## config.mk

```make
export PLATFORM = ihp-sg13g2
export DESIGN_NAME = pipelined_adder
export DESIGN_NICKNAME = d
export VERILOG_FILES = /design/src/rtl/pipelined_adder.sv
export SDC_FILE = /design/constraint.sdc
export NUM_CORES = 1
export LEC_CHECK = 0
export CAP_MARGIN = 20
export CORE_MARGIN = 20
export CORE_UTILIZATION = 55
export DETAILED_ROUTE_END_ITERATION = 8
export DONT_BUFFER_PORTS = 1
export PLACE_DENSITY = 0.73
export SETUP_SLACK_MARGIN = 0.15
export SLEW_MARGIN = 10
export SYNTH_ARGS = -nofsm -noshare
export SYNTH_HDL_FRONTEND = slang
export SYNTH_SLANG_ARGS = --single-unit
```

## constraint.sdc

```tcl
create_clock -name clk -period 0.95 [get_ports clk]
set_input_delay 0.19 -clock clk [delete_from_list [all_inputs] [get_ports clk]]
set_output_delay 0.19 -clock clk [all_outputs]
set_load 0.03 [all_outputs]
```

## src/rtl/pipelined_adder.sv

```systemverilog
// Pipelined WIDTH-bit add/subtract unit: the carry chain is cut into STAGES slices,
// one register stage per slice, with valid/ready flow control on both sides.
module pipelined_adder #(
    parameter int WIDTH  = 16,
    parameter int STAGES = 4
) (
    input  logic             clk,
    input  logic             rst_n,
    input  logic             in_valid,
    output logic             in_ready,
    input  logic [WIDTH-1:0] a_in,
    input  logic [WIDTH-1:0] b_in,
    input  logic             c_in,
    input  logic             sub_in,
    output logic             out_valid,
    input  logic             out_ready,
    output logic [WIDTH-1:0] sum_out,
    output logic             carry_out,
    output logic             overflow_out
);

    localparam int SW = WIDTH / STAGES;

    logic             advance;
    logic [STAGES-1:0] valid_q, carry_q;
    logic [WIDTH-1:0] a_q   [STAGES];
    logic [WIDTH-1:0] b_q   [STAGES];
    logic [WIDTH-1:0] res_q [STAGES];
    logic             ovf_q;

    logic [STAGES-1:0] valid_src, cin_src, cout_nxt;
    logic [WIDTH-1:0] a_src   [STAGES];
    logic [WIDTH-1:0] b_src   [STAGES];
    logic [WIDTH-1:0] res_src [STAGES];
    logic [WIDTH-1:0] a_nxt   [STAGES];
    logic [WIDTH-1:0] b_nxt   [STAGES];
    logic [WIDTH-1:0] res_nxt [STAGES];
    logic [SW:0]      slice_sum [STAGES];
    logic             msb_cin, ovf_nxt;

    assign advance  = !out_valid || out_ready;
    assign in_ready = advance;

    // Operand skew registers are kept right-aligned: each stage consumes the low SW
    // bits and shifts the remainder down, so the next slice is always at [SW-1:0].
    always_comb begin
        valid_src[0] = in_valid;
        a_src[0]     = a_in;
        b_src[0]     = sub_in ? ~b_in : b_in;
        cin_src[0]   = sub_in ? ~c_in : c_in;
        res_src[0]   = '0;
        for (int k = 1; k < STAGES; k++) begin
            valid_src[k] = valid_q[k-1];
            a_src[k]     = a_q[k-1];
            b_src[k]     = b_q[k-1];
            cin_src[k]   = carry_q[k-1];
            res_src[k]   = res_q[k-1];
        end
        for (int k = 0; k < STAGES; k++) begin
            slice_sum[k] = {1'b0, a_src[k][SW-1:0]} + {1'b0, b_src[k][SW-1:0]}
                         + {{SW{1'b0}}, cin_src[k]};
            cout_nxt[k]  = slice_sum[k][SW];
            a_nxt[k]     = a_src[k] >> SW;
            b_nxt[k]     = b_src[k] >> SW;
            res_nxt[k]   = res_src[k];
            res_nxt[k][k*SW +: SW] = slice_sum[k][SW-1:0];
        end
        // Carry into the MSB is recovered from the MSB's own sum bit and operands.
        msb_cin = a_src[STAGES-1][SW-1] ^ b_src[STAGES-1][SW-1]
                ^ slice_sum[STAGES-1][SW-1];
        ovf_nxt = msb_cin ^ cout_nxt[STAGES-1];
    end

    // NOTE: sequential state uses non-blocking assignments so every stage samples its
    // predecessor's pre-edge value; blocking here would collapse the pipeline.
    always_ff @(posedge clk or negedge rst_n) begin
        if (!rst_n) begin
            // NOTE: data registers are cleared too, not just valid bits, because the
            // outputs must read as zero during and right after reset.
            valid_q <= '0;
            carry_q <= '0;
            ovf_q   <= 1'b0;
            for (int k = 0; k < STAGES; k++) begin
                a_q[k]   <= '0;
                b_q[k]   <= '0;
                res_q[k] <= '0;
            end
        end else if (advance) begin
            valid_q <= valid_src;
            carry_q <= cout_nxt;
            ovf_q   <= ovf_nxt;
            for (int k = 0; k < STAGES; k++) begin
                a_q[k]   <= a_nxt[k];
                b_q[k]   <= b_nxt[k];
                res_q[k] <= res_nxt[k];
            end
        end
    end

    assign out_valid    = valid_q[STAGES-1];
    assign sum_out      = res_q[STAGES-1];
    assign carry_out    = carry_q[STAGES-1];
    assign overflow_out = ovf_q;

endmodule

```

## ihp-sg13g2_excerpts/config.mk

```make
# Excerpt of ihp-sg13g2/config.mk
# The design's config.mk overrides what is set with ?=.
export DONT_USE_CELLS += \
sg13g2_lgcp_1 \
sg13g2_sighold \
sg13g2_slgcp_1 \
sg13g2_dfrbp_2
export MIN_ROUTING_LAYER    ?= Metal2
export MAX_ROUTING_LAYER    ?= Metal5
```

## ihp-sg13g2_excerpts/tech.lef

```lef
# Excerpt of ihp-sg13g2/lef/sg13g2_tech.lef
LAYER Metal1
  TYPE ROUTING ;
  DIRECTION HORIZONTAL ;
  PITCH 0.42 ;
  WIDTH 0.16 ;
END Metal1
LAYER Metal2
  TYPE ROUTING ;
  DIRECTION VERTICAL ;
  PITCH 0.48 ;
  WIDTH 0.20 ;
END Metal2
LAYER Metal3
  TYPE ROUTING ;
  DIRECTION HORIZONTAL ;
  PITCH 0.42 ;
  WIDTH 0.20 ;
END Metal3
LAYER Metal4
  TYPE ROUTING ;
  DIRECTION VERTICAL ;
  PITCH 0.48 ;
  WIDTH 0.20 ;
END Metal4
LAYER Metal5
  TYPE ROUTING ;
  DIRECTION HORIZONTAL ;
  PITCH 0.42 ;
  WIDTH 0.20 ;
END Metal5
# Excerpt of ihp-sg13g2/lef/sg13g2_stdcell.lef
SITE CoreSite
  CLASS CORE ;
  SIZE 0.48 BY 3.78 ;
END CoreSite
```

## ihp-sg13g2_excerpts/setRC.tcl

```tcl
# Excerpt of ihp-sg13g2/setRC.tcl
# Resistance in kohm and capacitance in pF, per um of wire. Final timing uses extracted values instead.
set_layer_rc -layer Metal2 -resistance 2.53519E-03 -capacitance 1.69121E-04
set_layer_rc -layer Metal3 -resistance 1.54329E-03 -capacitance 1.82832E-04
set_layer_rc -layer Metal4 -resistance 6.31424E-04 -capacitance 1.66454E-04
set_layer_rc -layer Metal5 -resistance 6.84051E-04 -capacitance 8.57431E-05
set_wire_rc -signal -resistance 2.07259E-03 -capacitance 1.73072E-04
set_wire_rc -clock -resistance 2.48603E-03 -capacitance 1.44812E-04
```

## ihp-sg13g2_excerpts/cells.lib

```liberty
/* Excerpt of the cell library that the flow read, with its values unchanged. Cells: for some kinds
   of gate, the type with the most total area after synthesis (run 1). It also covers part of the
   worst setup path after layout (run 1). Delay tables are given for some arcs of that path. The
   other tables are samples, cut to their first index points. Other cells, attributes and tables are
   omitted. */
/* ihp-sg13g2/lib/sg13g2_stdcell_typ_1p20V_25C.lib */
library (sg13g2_stdcell_typ_1p20V_25C) {
  delay_model : table_lookup;
  capacitive_load_unit (1,pf);
  leakage_power_unit : "1pW";
  time_unit : "1ns";
  voltage_unit : "1V";
  nom_temperature : 25;
  nom_voltage : 1.2;
  operating_conditions (sg13g2_stdcell_typ_1p20V_25C) {
    process : 1;
    temperature : 25;
    voltage : 1.2;
  }
  power_lut_template (POWER_7x7ds1) {
    variable_1 : input_transition_time;
    variable_2 : total_output_net_capacitance;
  }
  lu_table_template (TIMING_DELAY_7x7ds1) {
    variable_1 : input_net_transition;
    variable_2 : total_output_net_capacitance;
  }
  power_lut_template (passive_POWER_7x1ds1) {
    variable_1 : input_transition_time;
  }
  cell (sg13g2_dfrbpq_1) {
    area : 48.9888;
    cell_leakage_power : 510.516;
    pin (Q) {
      direction : "output";
      function : "IQ";
    }
    pin (CLK) {
      direction : "input";
      capacitance : 0.00276968;
      internal_power () {
        rise_power (passive_POWER_7x1ds1) {
          index_1 ("0.0186, 0.0966, 0.174");
          values ( \
            "0.0110468, 0.0106605, 0.0106869" \
          );
        }
      }
    }
    pin (D) {
      direction : "input";
      capacitance : 0.00141962;
    }
    pin (RESET_B) {
      direction : "input";
      capacitance : 0.00508666;
    }
    ff (IQ,IQN) {
      clear : "RESET_B'";
      clocked_on : "CLK";
      next_state : "D";
    }
  }
  cell (sg13g2_inv_4) {
    area : 10.8864;
    pin (Y) {
      direction : "output";
      function : "!(A)";
      timing () {
        related_pin : "A";
        timing_sense : negative_unate;
        timing_type : combinational;
        cell_fall (TIMING_DELAY_7x7ds1) {
          index_1 ("0.0186, 0.0966, 0.174, 0.3294, 0.6408, 1.263, 2.5074");
          index_2 ("0.001, 0.0936, 0.156, 0.2592, 0.432, 0.72, 1.2");
          values ( \
            "0.0162646, 0.0721143, 0.106943, 0.164463, 0.260761, 0.421334, 0.688736", \
            "0.0319803, 0.117677, 0.155566, 0.214491, 0.310953, 0.471342, 0.73874", \
            "0.0399339, 0.151627, 0.196367, 0.260684, 0.359729, 0.520436, 0.787565", \
            "0.0498548, 0.202455, 0.260076, 0.338028, 0.4494, 0.616963, 0.884761", \
            "0.0632911, 0.277363, 0.355427, 0.458509, 0.59727, 0.791468, 1.07765", \
            "0.0809626, 0.381209, 0.492814, 0.63427, 0.822692, 1.06998, 1.41155", \
            "0.10351, 0.516585, 0.67809, 0.883321, 1.14304, 1.48649, 1.93155" \
          );
        }
      }
    }
    pin (A) {
      direction : "input";
      capacitance : 0.0112211;
    }
  }
  cell (sg13g2_mux2_1) {
    area : 18.144;
    cell_leakage_power : 246.339;
    pin (X) {
      direction : "output";
      function : "(!S*A0)+(S*A1)";
      internal_power () {
        related_pin : "S";
        rise_power (POWER_7x7ds1) {
          index_1 ("0.0186, 0.0966");
          index_2 ("0.001, 0.0234, 0.039");
          values ( \
            "0.00907677, 0.00945737, 0.00948487", \
            "0.00898543, 0.00934673, 0.00940513" \
          );
        }
      }
    }
    pin (A0) {
      direction : "input";
      capacitance : 0.00278055;
    }
    pin (A1) {
      direction : "input";
      capacitance : 0.00288461;
    }
    pin (S) {
      direction : "input";
      capacitance : 0.00505031;
    }
  }
  cell (sg13g2_nor2b_2) {
    area : 12.7008;
    pin (Y) {
      direction : "output";
      function : "!(A+!B_N)";
      timing () {
        related_pin : "B_N";
        timing_sense : positive_unate;
        timing_type : combinational;
        cell_rise (TIMING_DELAY_7x7ds1) {
          index_1 ("0.0186, 0.0966, 0.174, 0.3294, 0.6408, 1.263, 2.5074");
          index_2 ("0.001, 0.0468, 0.078, 0.1296, 0.216, 0.36, 0.6");
          values ( \
            "0.0785573, 0.213982, 0.30378, 0.452294, 0.700361, 1.11411, 1.80351", \
            "0.116584, 0.252127, 0.34221, 0.490906, 0.739416, 1.15316, 1.84362", \
            "0.14183, 0.278166, 0.368214, 0.51686, 0.765546, 1.17908, 1.86885", \
            "0.178896, 0.316831, 0.406917, 0.555457, 0.803968, 1.21797, 1.90772", \
            "0.230183, 0.372619, 0.462722, 0.611102, 0.859727, 1.27363, 1.96328", \
            "0.299348, 0.451771, 0.541562, 0.690273, 0.938432, 1.35275, 2.04218", \
            "0.39223, 0.563752, 0.653312, 0.801278, 1.05065, 1.46385, 2.15312" \
          );
        }
      }
    }
    pin (A) {
      direction : "input";
      capacitance : 0.00567165;
    }
    pin (B_N) {
      direction : "input";
      capacitance : 0.00268047;
    }
  }
  cell (sg13g2_o21ai_1) {
    area : 9.072;
    cell_leakage_power : 126.64;
    pin (Y) {
      direction : "output";
      function : "!((A1+A2)*B1)";
    }
    pin (A1) {
      direction : "input";
      capacitance : 0.00337155;
    }
    pin (A2) {
      direction : "input";
      capacitance : 0.0033406;
    }
    pin (B1) {
      direction : "input";
      capacitance : 0.00320963;
    }
  }
  cell (sg13g2_xnor2_1) {
    area : 14.5152;
    cell_leakage_power : 194.767;
    pin (Y) {
      direction : "output";
      function : "!(A^B)";
    }
    pin (A) {
      direction : "input";
      capacitance : 0.00562179;
    }
    pin (B) {
      direction : "input";
      capacitance : 0.00508831;
    }
  }
}
```

# Use of the excerpt's cells after synthesis (run 1)
synth_cells_by_type:
  columns: ["cell", "count", "area_um2"]
  rows:
  - ["dfrbpq_1", 97, 4751.9]
  - ["mux2_1", 62, 1124.9]
  - ["xnor2_1", 30, 435.5]
  - ["o21ai_1", 47, 426.4]
  - ["other types (18)", 143, 1284.5]
  - ["all cells", 379, 8023.2]

# Cell delays on the worst setup path of the routed design (run 1)
# Loads are pin plus wire capacitance. Wire resistance can move a delay away from a plain table lookup.
layout_launch:
  path_type: "reg-to-output"
  launch_clk_at_ns: 0.3355
layout_arcs:
  columns: ["cell", "pins", "edges", "wire_delay_in_ns", "input_transition_ns", "fanout", "load_cap_pF", "cell_delay_ns", "out_arrival_ns"]
  rows:
  - ["dfrbpq_2", "CLK->Q", "rise->rise", 0.0000, 0.0351, 2, 0.0075, 0.1856, 0.5211]
  - ["nor2b_2", "B_N->Y", "rise->rise", 0.0000, 0.0304, 2, 0.0214, 0.1445, 0.6657]
  - ["inv_4", "A->Y", "rise->fall", 0.0004, 0.1027, 2, 0.0223, 0.0526, 0.7186]
  - ["buf_8", "A->X", "fall->fall", 0.0007, 0.0360, 2, 0.0203, 0.0781, 0.7973]
  - ["buf_8", "A->X", "fall->fall", 0.0006, 0.0235, 1, 0.0325, 0.0763, 0.8742]
layout_path_end:
  arrival_ns: 0.8746
  t_required_ns: 0.7600
  path_slack_ns: -0.1146

==> implementation parameters, run 1 <==
Parameter                              Value

Run status
  Result of the run    complete, but fails checks
  Violated checks    hold timing, fanout limit, setup timing

Die
  Die boundary width    between 150 and 200 um
  Die Footprint    between 20,000 and 30,000 um^2
  Top-level port count    58
  Die outline height    160.8 um
  Starting Density    0.5683
  Standard cell core area    14,120 um^2
  Tap Cells    0
  Standard-cell row count    31

Logic synthesis
  Mux contribution to synthesized area    0.1402
  Post-synthesis area per instance    about 21 um^2
  Cell count after synthesis    ~380
  Portion of the post-synthesis area used by sequential elements    0.5923
  Yosys synthesis warning count    1
  Simple-gate portion of the synthesized area    0.08888
  Post-synthesis share of cell area spent on xor and xnor gates    0.07237
  Flip-flop and latch count after synthesis    97
  Cell area after synthesis    8023 um^2
  Synthesized Nets    417
  Post-synthesis compound-gate area fraction    0.08547
  Main combinational cell family by area after synthesis    multiplexers
  Number of distinct library cells after synthesis    22

Cells and area
  Share of post-route cells with drive strength above 1    0.2374
  FF/Latch Area    4794 um^2
  Antenna diode count    0
  Utilization after layout    0.7523
  Area of the multi-input gates    3259 um^2
  Leading cell types in the layout, fill and taps excluded    sg13g2_dfrbpq_1, sg13g2_mux2_1, sg13g2_o21ai_1
  Layout fillers    514
  Final nets    about 520
  Commonest non-fill, non-tap cell in the layout    sg13g2_dfrbpq_1
  Synth-to-Final Area Change    32.38%

Place
  Post-Place Worst Slack    -59.33 ps
  I/O Buffers    0
  Final weighted congestion in routability-driven placement    between 0.5 and 0.6
  Final HPWL from detailed placement    ~8000 um

Worst setup path
  Startpoint type of the worst setup path    flip-flop
  Critical path data arrival time    870 ps
  Crit path required time    760 ps
  Maximum fanout count along the critical path    2
  Category of the most critical setup path    flip-flop to primary output
  Type of element capturing the critical path    primary output

Power and ir drop
  Power per cell area    1549 nW/um^2
  Leakage power figure    332.9 nW
  Worst voltage drop across the vdd grid    16.48 mV

STA
  Slew Limit Fails    0
  WHS    -36.63 ps
  Pins over their fanout limit    1
  Layout Skew    5.301 ps
  Worst setup margin    -114.6 ps
  Final hold vios    79
  Rel. slew slack    0.9231
  Unrepaired setup endpoints after global routing    true
  Post-route fraction of the period consumed by the critical path    1.121
  Max Clk Rate    939.3 MHz
  Setup-failing EPs final    77
  Minimum clock period after layout    1065 ps
  Worst slew pin tran    a little under 200 ps

Global routing
  Largest net degree at the start of global routing    between 80 and 90
  Antenna violations before repair    0
  First-pass GRT wire length    approximately 20,000 um
  GR Overflow Total    0
  Overall Global Routing Usage    0.06601
  Via count of the first global-routing pass    approximately 3,100

Detailed routing
  Post-route DRC    0
  Final routed wire length divided by cell count    25.95 um
  Routed length on Metal2    7184 um
  Via count normalized by instance count    6.008
  Metal3 wirelength from detailed routing    5578 um
  Count of vias placed by the detailed router    2,986
  Final antenna-violating net count    0
  Initial DRC count    around 150
  Metal4 wire length    132 um
  Count of TritonRoute iterations in the first routing pass    4
  Wirelength, routed    roughly 13,000 um

CTS
  Total number of H-tree levels    4
  Clock Latency Late Sink    approximately 340 ps
  CTS tree    done
  Maximum buffer depth of the clock tree    2
  Root Driver    sg13g2_buf_4
  Number of buffers created by CTS    17
  Clk sink count    97
  Clock-pin slew of the registers on the worst-case setup and hold paths    40 ps

Job
  Max Cap Violations    0

Min path
  Worst hold-check path type    input pin to asynchronous set/reset pin
worst paths after layout:
kind                            startpoint           end  slack (ps)  depth (start not counted)
worst max-delay path            valid_q[3]      in_ready        -110                          4
worst min-delay path                 rst_n     a_nxt[16]         -40                          0
worst max register to register     b_q[16]  overflow_out         -80                          6
worst min register to register   b_nxt[33]     b_nxt[33]         280                          2
max in group asynchronous            rst_n     b_nxt[34]         260                          3
min in group clk                    sub_in     b_nxt[33]          10                          2
report_power, final:
group          switching [mW]  internal (mW)  total, mW
logic                    1.79           3.14       4.92
registers                1.15           8.04       9.19
clock network            1.02           1.32       2.34
synthesized netlist by cell type:
library cell / instances / area [um^2]
sg13g2_nor2b_1: 3 / 27.22
sg13g2_dfrbpq_1: 97 / 4752
sg13g2_nand3b_1: 2 / 25.40
sg13g2_o21ai_1: 47 / 426.4
sg13g2_inv_1: 6 / 32.66
sg13g2_a21oi_2: 2 / 29.03
sg13g2_buf_1: 11 / 79.83
sg13g2_nor2_1: 16 / 116.1
sg13g2_xor2_1: 10 / 145.2
sg13g2_or2_1: 5 / 45.36
sg13g2_a22oi_1: 3 / 32.55
sg13g2_and3_1: 3 / 38.10
sg13g2_buf_2: 6 / 54.43
sg13g2_a21o_1: 5 / 63.50
sg13g2_nand2_1: 36 / 261.3
sg13g2_nor3_1: 8 / 72.58
sg13g2_xnor2_1: 30 / 435.5
sg13g2_a21oi_1: 10 / 90.72
sg13g2_mux2_1: 62 / 1125
sg13g2_and2_1: 7 / 63.50
sg13g2_a221oi_1: 3 / 43.55
sg13g2_nand2b_1: 7 / 63.50
cells by family (layout without fill, tap and decap cells):
family | Yosys count | count (layout)
and+or+nand+nor | 87 | 87
muxes | 62 | 62
DFF | 97 | 97
AOI/OAI and AO/OA | 70 | 70
xor gates and xnor gates | 40 | 40
buffers and inverters | 23 | 141
critical path, stage by stage, from the launching register on:
cell             delay [ps]
sg13g2_dfrbpq_2         190
sg13g2_nor2b_2          140
sg13g2_inv_4             50
sg13g2_buf_8             80
sg13g2_buf_8             80
layer usage:
layer   part of all wire  track usage
Metal2              0.56       0.1637
Metal3              0.43       0.1069
Metal5                 0            0
Metal4             0.010            0
layout make-up:
class	count	share of cell area
clock inverter	15	0.007687
clock buffer	17	0.03690
sequential	97	0.4513
inverter	6	0.003587
multi-input combinational	259	0.3068
timing repair buffer	103	0.1937
state kept, by name, summed over array words and instances (netlist names):
| name | cells |
|---|---|
| res_nxt | 24 |
| sum_out | 16 |
| a_nxt | 12 |
| a_q | 12 |
| b_nxt | 12 |
| b_q | 12 |
| carry_q | 4 |
| valid_q | 4 |
| overflow_out | 1 |
metrics by stage:
step | TNS, ps | instance area (um^2) | std cells | power, mW | hold slack, ps
CTS | -1659 | 10120 | 486 | 15.93 | 2.899
global route | -7266 | 10620 | 497 | 17.20 | 0.9600
global placement | -375.6 | 8368 | 407 | 12.31 | 271.0
floorplan | -39.97 | 8210 | 379 | 11.62 | 262.1
finish | -2550 | 10620 | 497 | 16.46 | -36.63
detailed placement | -1129 | 8368 | 407 | 12.47 | 275.3
repair_timing:
action | in CTS | in global routing
pin swaps | 13 | 14
endpoints found under the hold margin | 41 | 1
gates resized for setup | 98 | 40
hold buffers | 26 | 1
setup endpoints to repair | 116 | 123
setup buffers | 21 | 8
(Power assumes the default switching activity.)
==> inputs of run 2 (changes only) <==
CORE_MARGIN = unset   (was 20)
SETUP_SLACK_MARGIN = 0.5   (was 0.15)
SKIP_CTS_REPAIR_TIMING = 1   (was unset)
==> implementation parameters, run 2 (synthesis gave the netlist of run 1 again) <==
Parameter                              Value

Run status
  Result of the run    complete, but fails checks
  Violated checks    hold timing, fanout limit, setup timing

STA
  Final hold vios    100
  Rel. slew slack    0.9226
  Setup-failing EPs final    18
  Minimum clock period after layout    between 1000 and 1500 ps
  Unrepaired setup endpoints after global routing    true
  Post-route fraction of the period consumed by the critical path    1.149
  Slew Limit Fails    0
  Worst setup margin    -142.0 ps
  Max Clk Rate    ~900 MHz
  Pins over their fanout limit    1
  Layout Skew    between 3 and 4 ps
  Total Neg Setup Slack    -874.4 ps
  WHS    -37.40 ps
  Worst slew pin tran    194.1 ps

Power and ir drop
  Power Total    15.69 mW
  Power per cell area    1595 nW/um^2
  Worst voltage drop across the vdd grid    12.12 mV
  Leakage power figure    roughly 360 nW

Worst setup path
  R2R Path Start    valid_q[3]
  Critical path data arrival time    900 ps
  Category of the most critical setup path    flip-flop to primary output
  Maximum fanout count along the critical path    7
  Startpoint type of the worst setup path    flip-flop
  Crit path required time    760 ps
  Flop-to-flop setup slack    -110 ps
  Worst flop-to-flop path endpoint    a_q[49]
  Type of element capturing the critical path    primary output
  Worst-case reg-to-reg path depth    9

Place
  I/O Buffers    0
  Final weighted congestion in routability-driven placement    0.4897
  Placement-stage cell area    8513 um^2
  Total instance count after detailed placement    411
  Final HPWL from detailed placement    8290 um

CTS
  CTS tree    done
  Clock-pin slew of the registers on the worst-case setup and hold paths    40 ps
  Total number of H-tree levels    4
  Clk sink count    97
  Maximum buffer depth of the clock tree    2
  Number of buffers created by CTS    17
  Root Driver    sg13g2_buf_4
  Clock Latency Late Sink    340 ps

Global routing
  Overall Global Routing Usage    0.06820
  Antenna violations before repair    0
  Via count of the first global-routing pass    between 2,000 and 3,000
  Largest net degree at the start of global routing    98
  GR Overflow Total    0
  First-pass GRT wire length    18,710 um

Detailed routing
  Final antenna-violating net count    0
  Count of vias placed by the detailed router    2,836
  Initial DRC count    170
  Final routed wire length divided by cell count    25.46 um
  Count of TritonRoute iterations in the first routing pass    4
  Wirelength, routed    approximately 12,000 um
  Via count normalized by instance count    5.958
  Post-route DRC    0

Die
  Die Footprint    approximately 24,000 um^2
  Standard cell core area    14,120 um^2
  Top-level port count    58
  Die boundary width    155.8 um
  Standard-cell row count    31
  Starting Density    0.5683
  Die outline height    around 160 um
  Tap Cells    0

Job
  Max Cap Violations    0

Cells and area
  Leading cell types in the layout, fill and taps excluded    sg13g2_dfrbpq_1, sg13g2_mux2_1, sg13g2_o21ai_1
  Final nets    501
  Utilization after layout    0.6967
  Synth-to-Final Area Change    22.59%
  Antenna diode count    0
  Fin area    9836 um^2
  Max reg flops    24
  Final std cells w/o fill    between 400 and 500
  Share of post-route cells with drive strength above 1    0.1954
  Commonest non-fill, non-tap cell in the layout    sg13g2_dfrbpq_1

Min path
  Worst hold-check path type    input pin to asynchronous set/reset pin
-- run 2: changes by cell type in the layout (fill, tap and decap cells not counted), sizes merged --
cell and change:
dlygate4sd3 -13, buf -8
-- run 2: worst max path at each step --
stage,depth (start not counted),slack [ps],start,to
3_3_place_gp,6,-10,carry_q[2],overflow_out
6_report,5,-140,valid_q[3],in_ready
2_1_floorplan,6,-20,carry_q[2],overflow_out
4_1_cts,5,-260,valid_q[3],in_ready
5_1_grt,5,-210,valid_q[3],in_ready
3_5_place_dp,7,-190,valid_q[3],b_nxt[33]
-- run 2: area by class of cell --
type	instances	area (um^2)
Fill cell	601	4282
Clock buffer	17	391.9
Sequential cell	97	4795
Inverter	6	45.36
Multi-Input combinational cell	259	3170
Clock inverter	15	81.65
Timing Repair Buffer	82	1352
-- run 2: critical path, stage by stage (launching register included) --
cell	delay [ps]
sg13g2_dfrbpq_2	190
sg13g2_nor2b_2	110
sg13g2_buf_8	90
sg13g2_inv_8	30
sg13g2_buf_16	70
sg13g2_buf_16	70
-- run 2: power breakdown --
group	switching (mW)	internal (mW)
clock network	1.02	1.32
logic	1.59	2.62
registers	1.10	8.04
total	3.71	12.0
-- run 2: metal layers --
layer,share of wire,wire (um),global-route usage
Metal2,0.54,6515,0.1590
Metal3,0.46,5542,0.1179
Metal4,0.0050,61,0
Metal5,0,0,0
-- run 2: stage by stage --
stage,hold WS [ps],setup WS [ps]
floorplan,262.1,-19.69
global placement,272.1,-12.11
detailed placement,278.2,-191.8
CTS,-63.13,-264.3
global route,-50.16,-206.6
finish,-37.40,-142.0
==> inputs of run 3 (changes only) <==
CTS_CLUSTER_SIZE = 8   (was unset)
SETUP_SLACK_MARGIN = unset   (was 0.5)
==> implementation parameters, run 3 (synthesis gave the netlist of run 1 again) <==
Parameter                              Value

Detailed routing
  Final antenna-violating net count    0
  Wirelength, routed    roughly 11,000 um
  Via count normalized by instance count    5.796
  Count of vias placed by the detailed router    between 2,000 and 3,000
  Count of TritonRoute iterations in the first routing pass    4
  Final routed wire length divided by cell count    22.98 um
  Post-route DRC    0
  Initial DRC count    114

Cells and area
  Antenna diode count    0
  Commonest non-fill, non-tap cell in the layout    sg13g2_dfrbpq_1
  Share of post-route cells with drive strength above 1    0.1146
  Synth-to-Final Area Change    19.31%
  Leading cell types in the layout, fill and taps excluded    sg13g2_dfrbpq_1, sg13g2_mux2_1, sg13g2_o21ai_1
  Utilization after layout    0.6781
  Final nets    505
  Fin area    9573 um^2
  Max reg flops    24

Worst setup path
  Category of the most critical setup path    flip-flop to primary output
  Type of element capturing the critical path    primary output
  Maximum fanout count along the critical path    4
  Startpoint type of the worst setup path    flip-flop
  Critical path data arrival time    860 ps
  Flop-to-flop setup slack    -60 ps
  Crit path required time    760 ps

Global routing
  Largest net degree at the start of global routing    98
  Antenna violations before repair    0
  GR Overflow Total    0
  First-pass GRT wire length    17,460 um
  Via count of the first global-routing pass    2,797
  Overall Global Routing Usage    0.06338

CTS
  CTS tree    done
  Clock Latency Late Sink    about 330 ps
  Number of buffers created by CTS    17
  Root Driver    sg13g2_buf_4
  Clock-pin slew of the registers on the worst-case setup and hold paths    40 ps
  Total number of H-tree levels    4
  Clk sink count    97
  Maximum buffer depth of the clock tree    2

Place
  I/O Buffers    0
  Final HPWL from detailed placement    7938 um
  Final weighted congestion in routability-driven placement    ~0.5
  Placement-stage cell area    8457 um^2

Die
  Standard-cell row count    31
  Tap Cells    0
  Die outline height    155.8 um
  Die boundary width    155.8 um
  Standard cell core area    between 10,000 and 15,000 um^2
  Die Footprint    24,270 um^2
  Top-level port count    58
  Starting Density    0.5683

Power and ir drop
  Power per cell area    1565 nW/um^2
  Worst voltage drop across the vdd grid    21.52 mV
  Leakage power figure    362.5 nW
  Power Total    14.98 mW

STA
  Rel. slew slack    0.9248
  Max Clk Rate    956.1 MHz
  Worst slew pin tran    188.5 ps
  Layout Skew    about 4.2 ps
  Worst setup margin    -95.87 ps
  Post-route fraction of the period consumed by the critical path    1.101
  WHS    -26.64 ps
  Total Neg Setup Slack    -318.2 ps
  Unrepaired setup endpoints after global routing    true
  Setup-failing EPs final    7
  Minimum clock period after layout    ~1000 ps
  Slew Limit Fails    0
  Pins over their fanout limit    1
  Final hold vios    55

Min path
  Worst hold-check path type    input pin to asynchronous set/reset pin

Job
  Max Cap Violations    0

Run status
  Violated checks    hold timing, fanout limit, setup timing
  Result of the run    complete, but fails checks
run 3: final cells by class:
cell class	instances	area [um^2]
sequential	97	4761
clock inverter	15	81.65
inverter	6	34.47
fill	626	4545
multi-input combinational	259	3137
timing repair buffer	86	1167
clock buffer	17	391.9
run 3: through the flow:
step / setup slack (ps) / cells
after floorplan: -29.83 / 379
after global placement: -31.68 / 411
after detailed placement: -64.66 / 411
after CTS: -337.3 / 443
after global routing: -200.1 / 480
final: -95.87 / 480
run 3: critical path, cell delays in order (launching register included):
cell	delay [ps]
sg13g2_dfrbpq_2	190
sg13g2_nor2b_2	130
sg13g2_inv_2	50
sg13g2_buf_8	80
sg13g2_buf_16	70
run 3: worst paths after layout:
kind | from | to | cells after the start
worst min register to register | b_nxt[39] | b_nxt[39] | 2
min in group clk | b_in[4] | b_q[48] | 2
max in group asynchronous | rst_n | res_nxt[18] | 1
worst max-delay path | valid_q[3] | in_ready | 4
worst max register to register | carry_q[1] | carry_q[2] | 6
worst min-delay path | rst_n | res_nxt[35] | 0
run 3: per-layer routing:
layer / vias up / track usage / part of all wire / wire, um
Metal3: 17 / 0.1066 / 0.46 / 5096
Metal1: 1571 / - / - / -
Metal4: 0 / 0 / 0.012 / 129
Metal2: 1194 / 0.1515 / 0.53 / 5802
Metal5: - / 0 / 0 / 0
run 3: report_power, final:
part	internal, mW	total, mW	switching (mW)
Combinational	2.25	3.65	1.40
Sequential	7.96	9.03	1.06
Clock	1.32	2.30	0.982
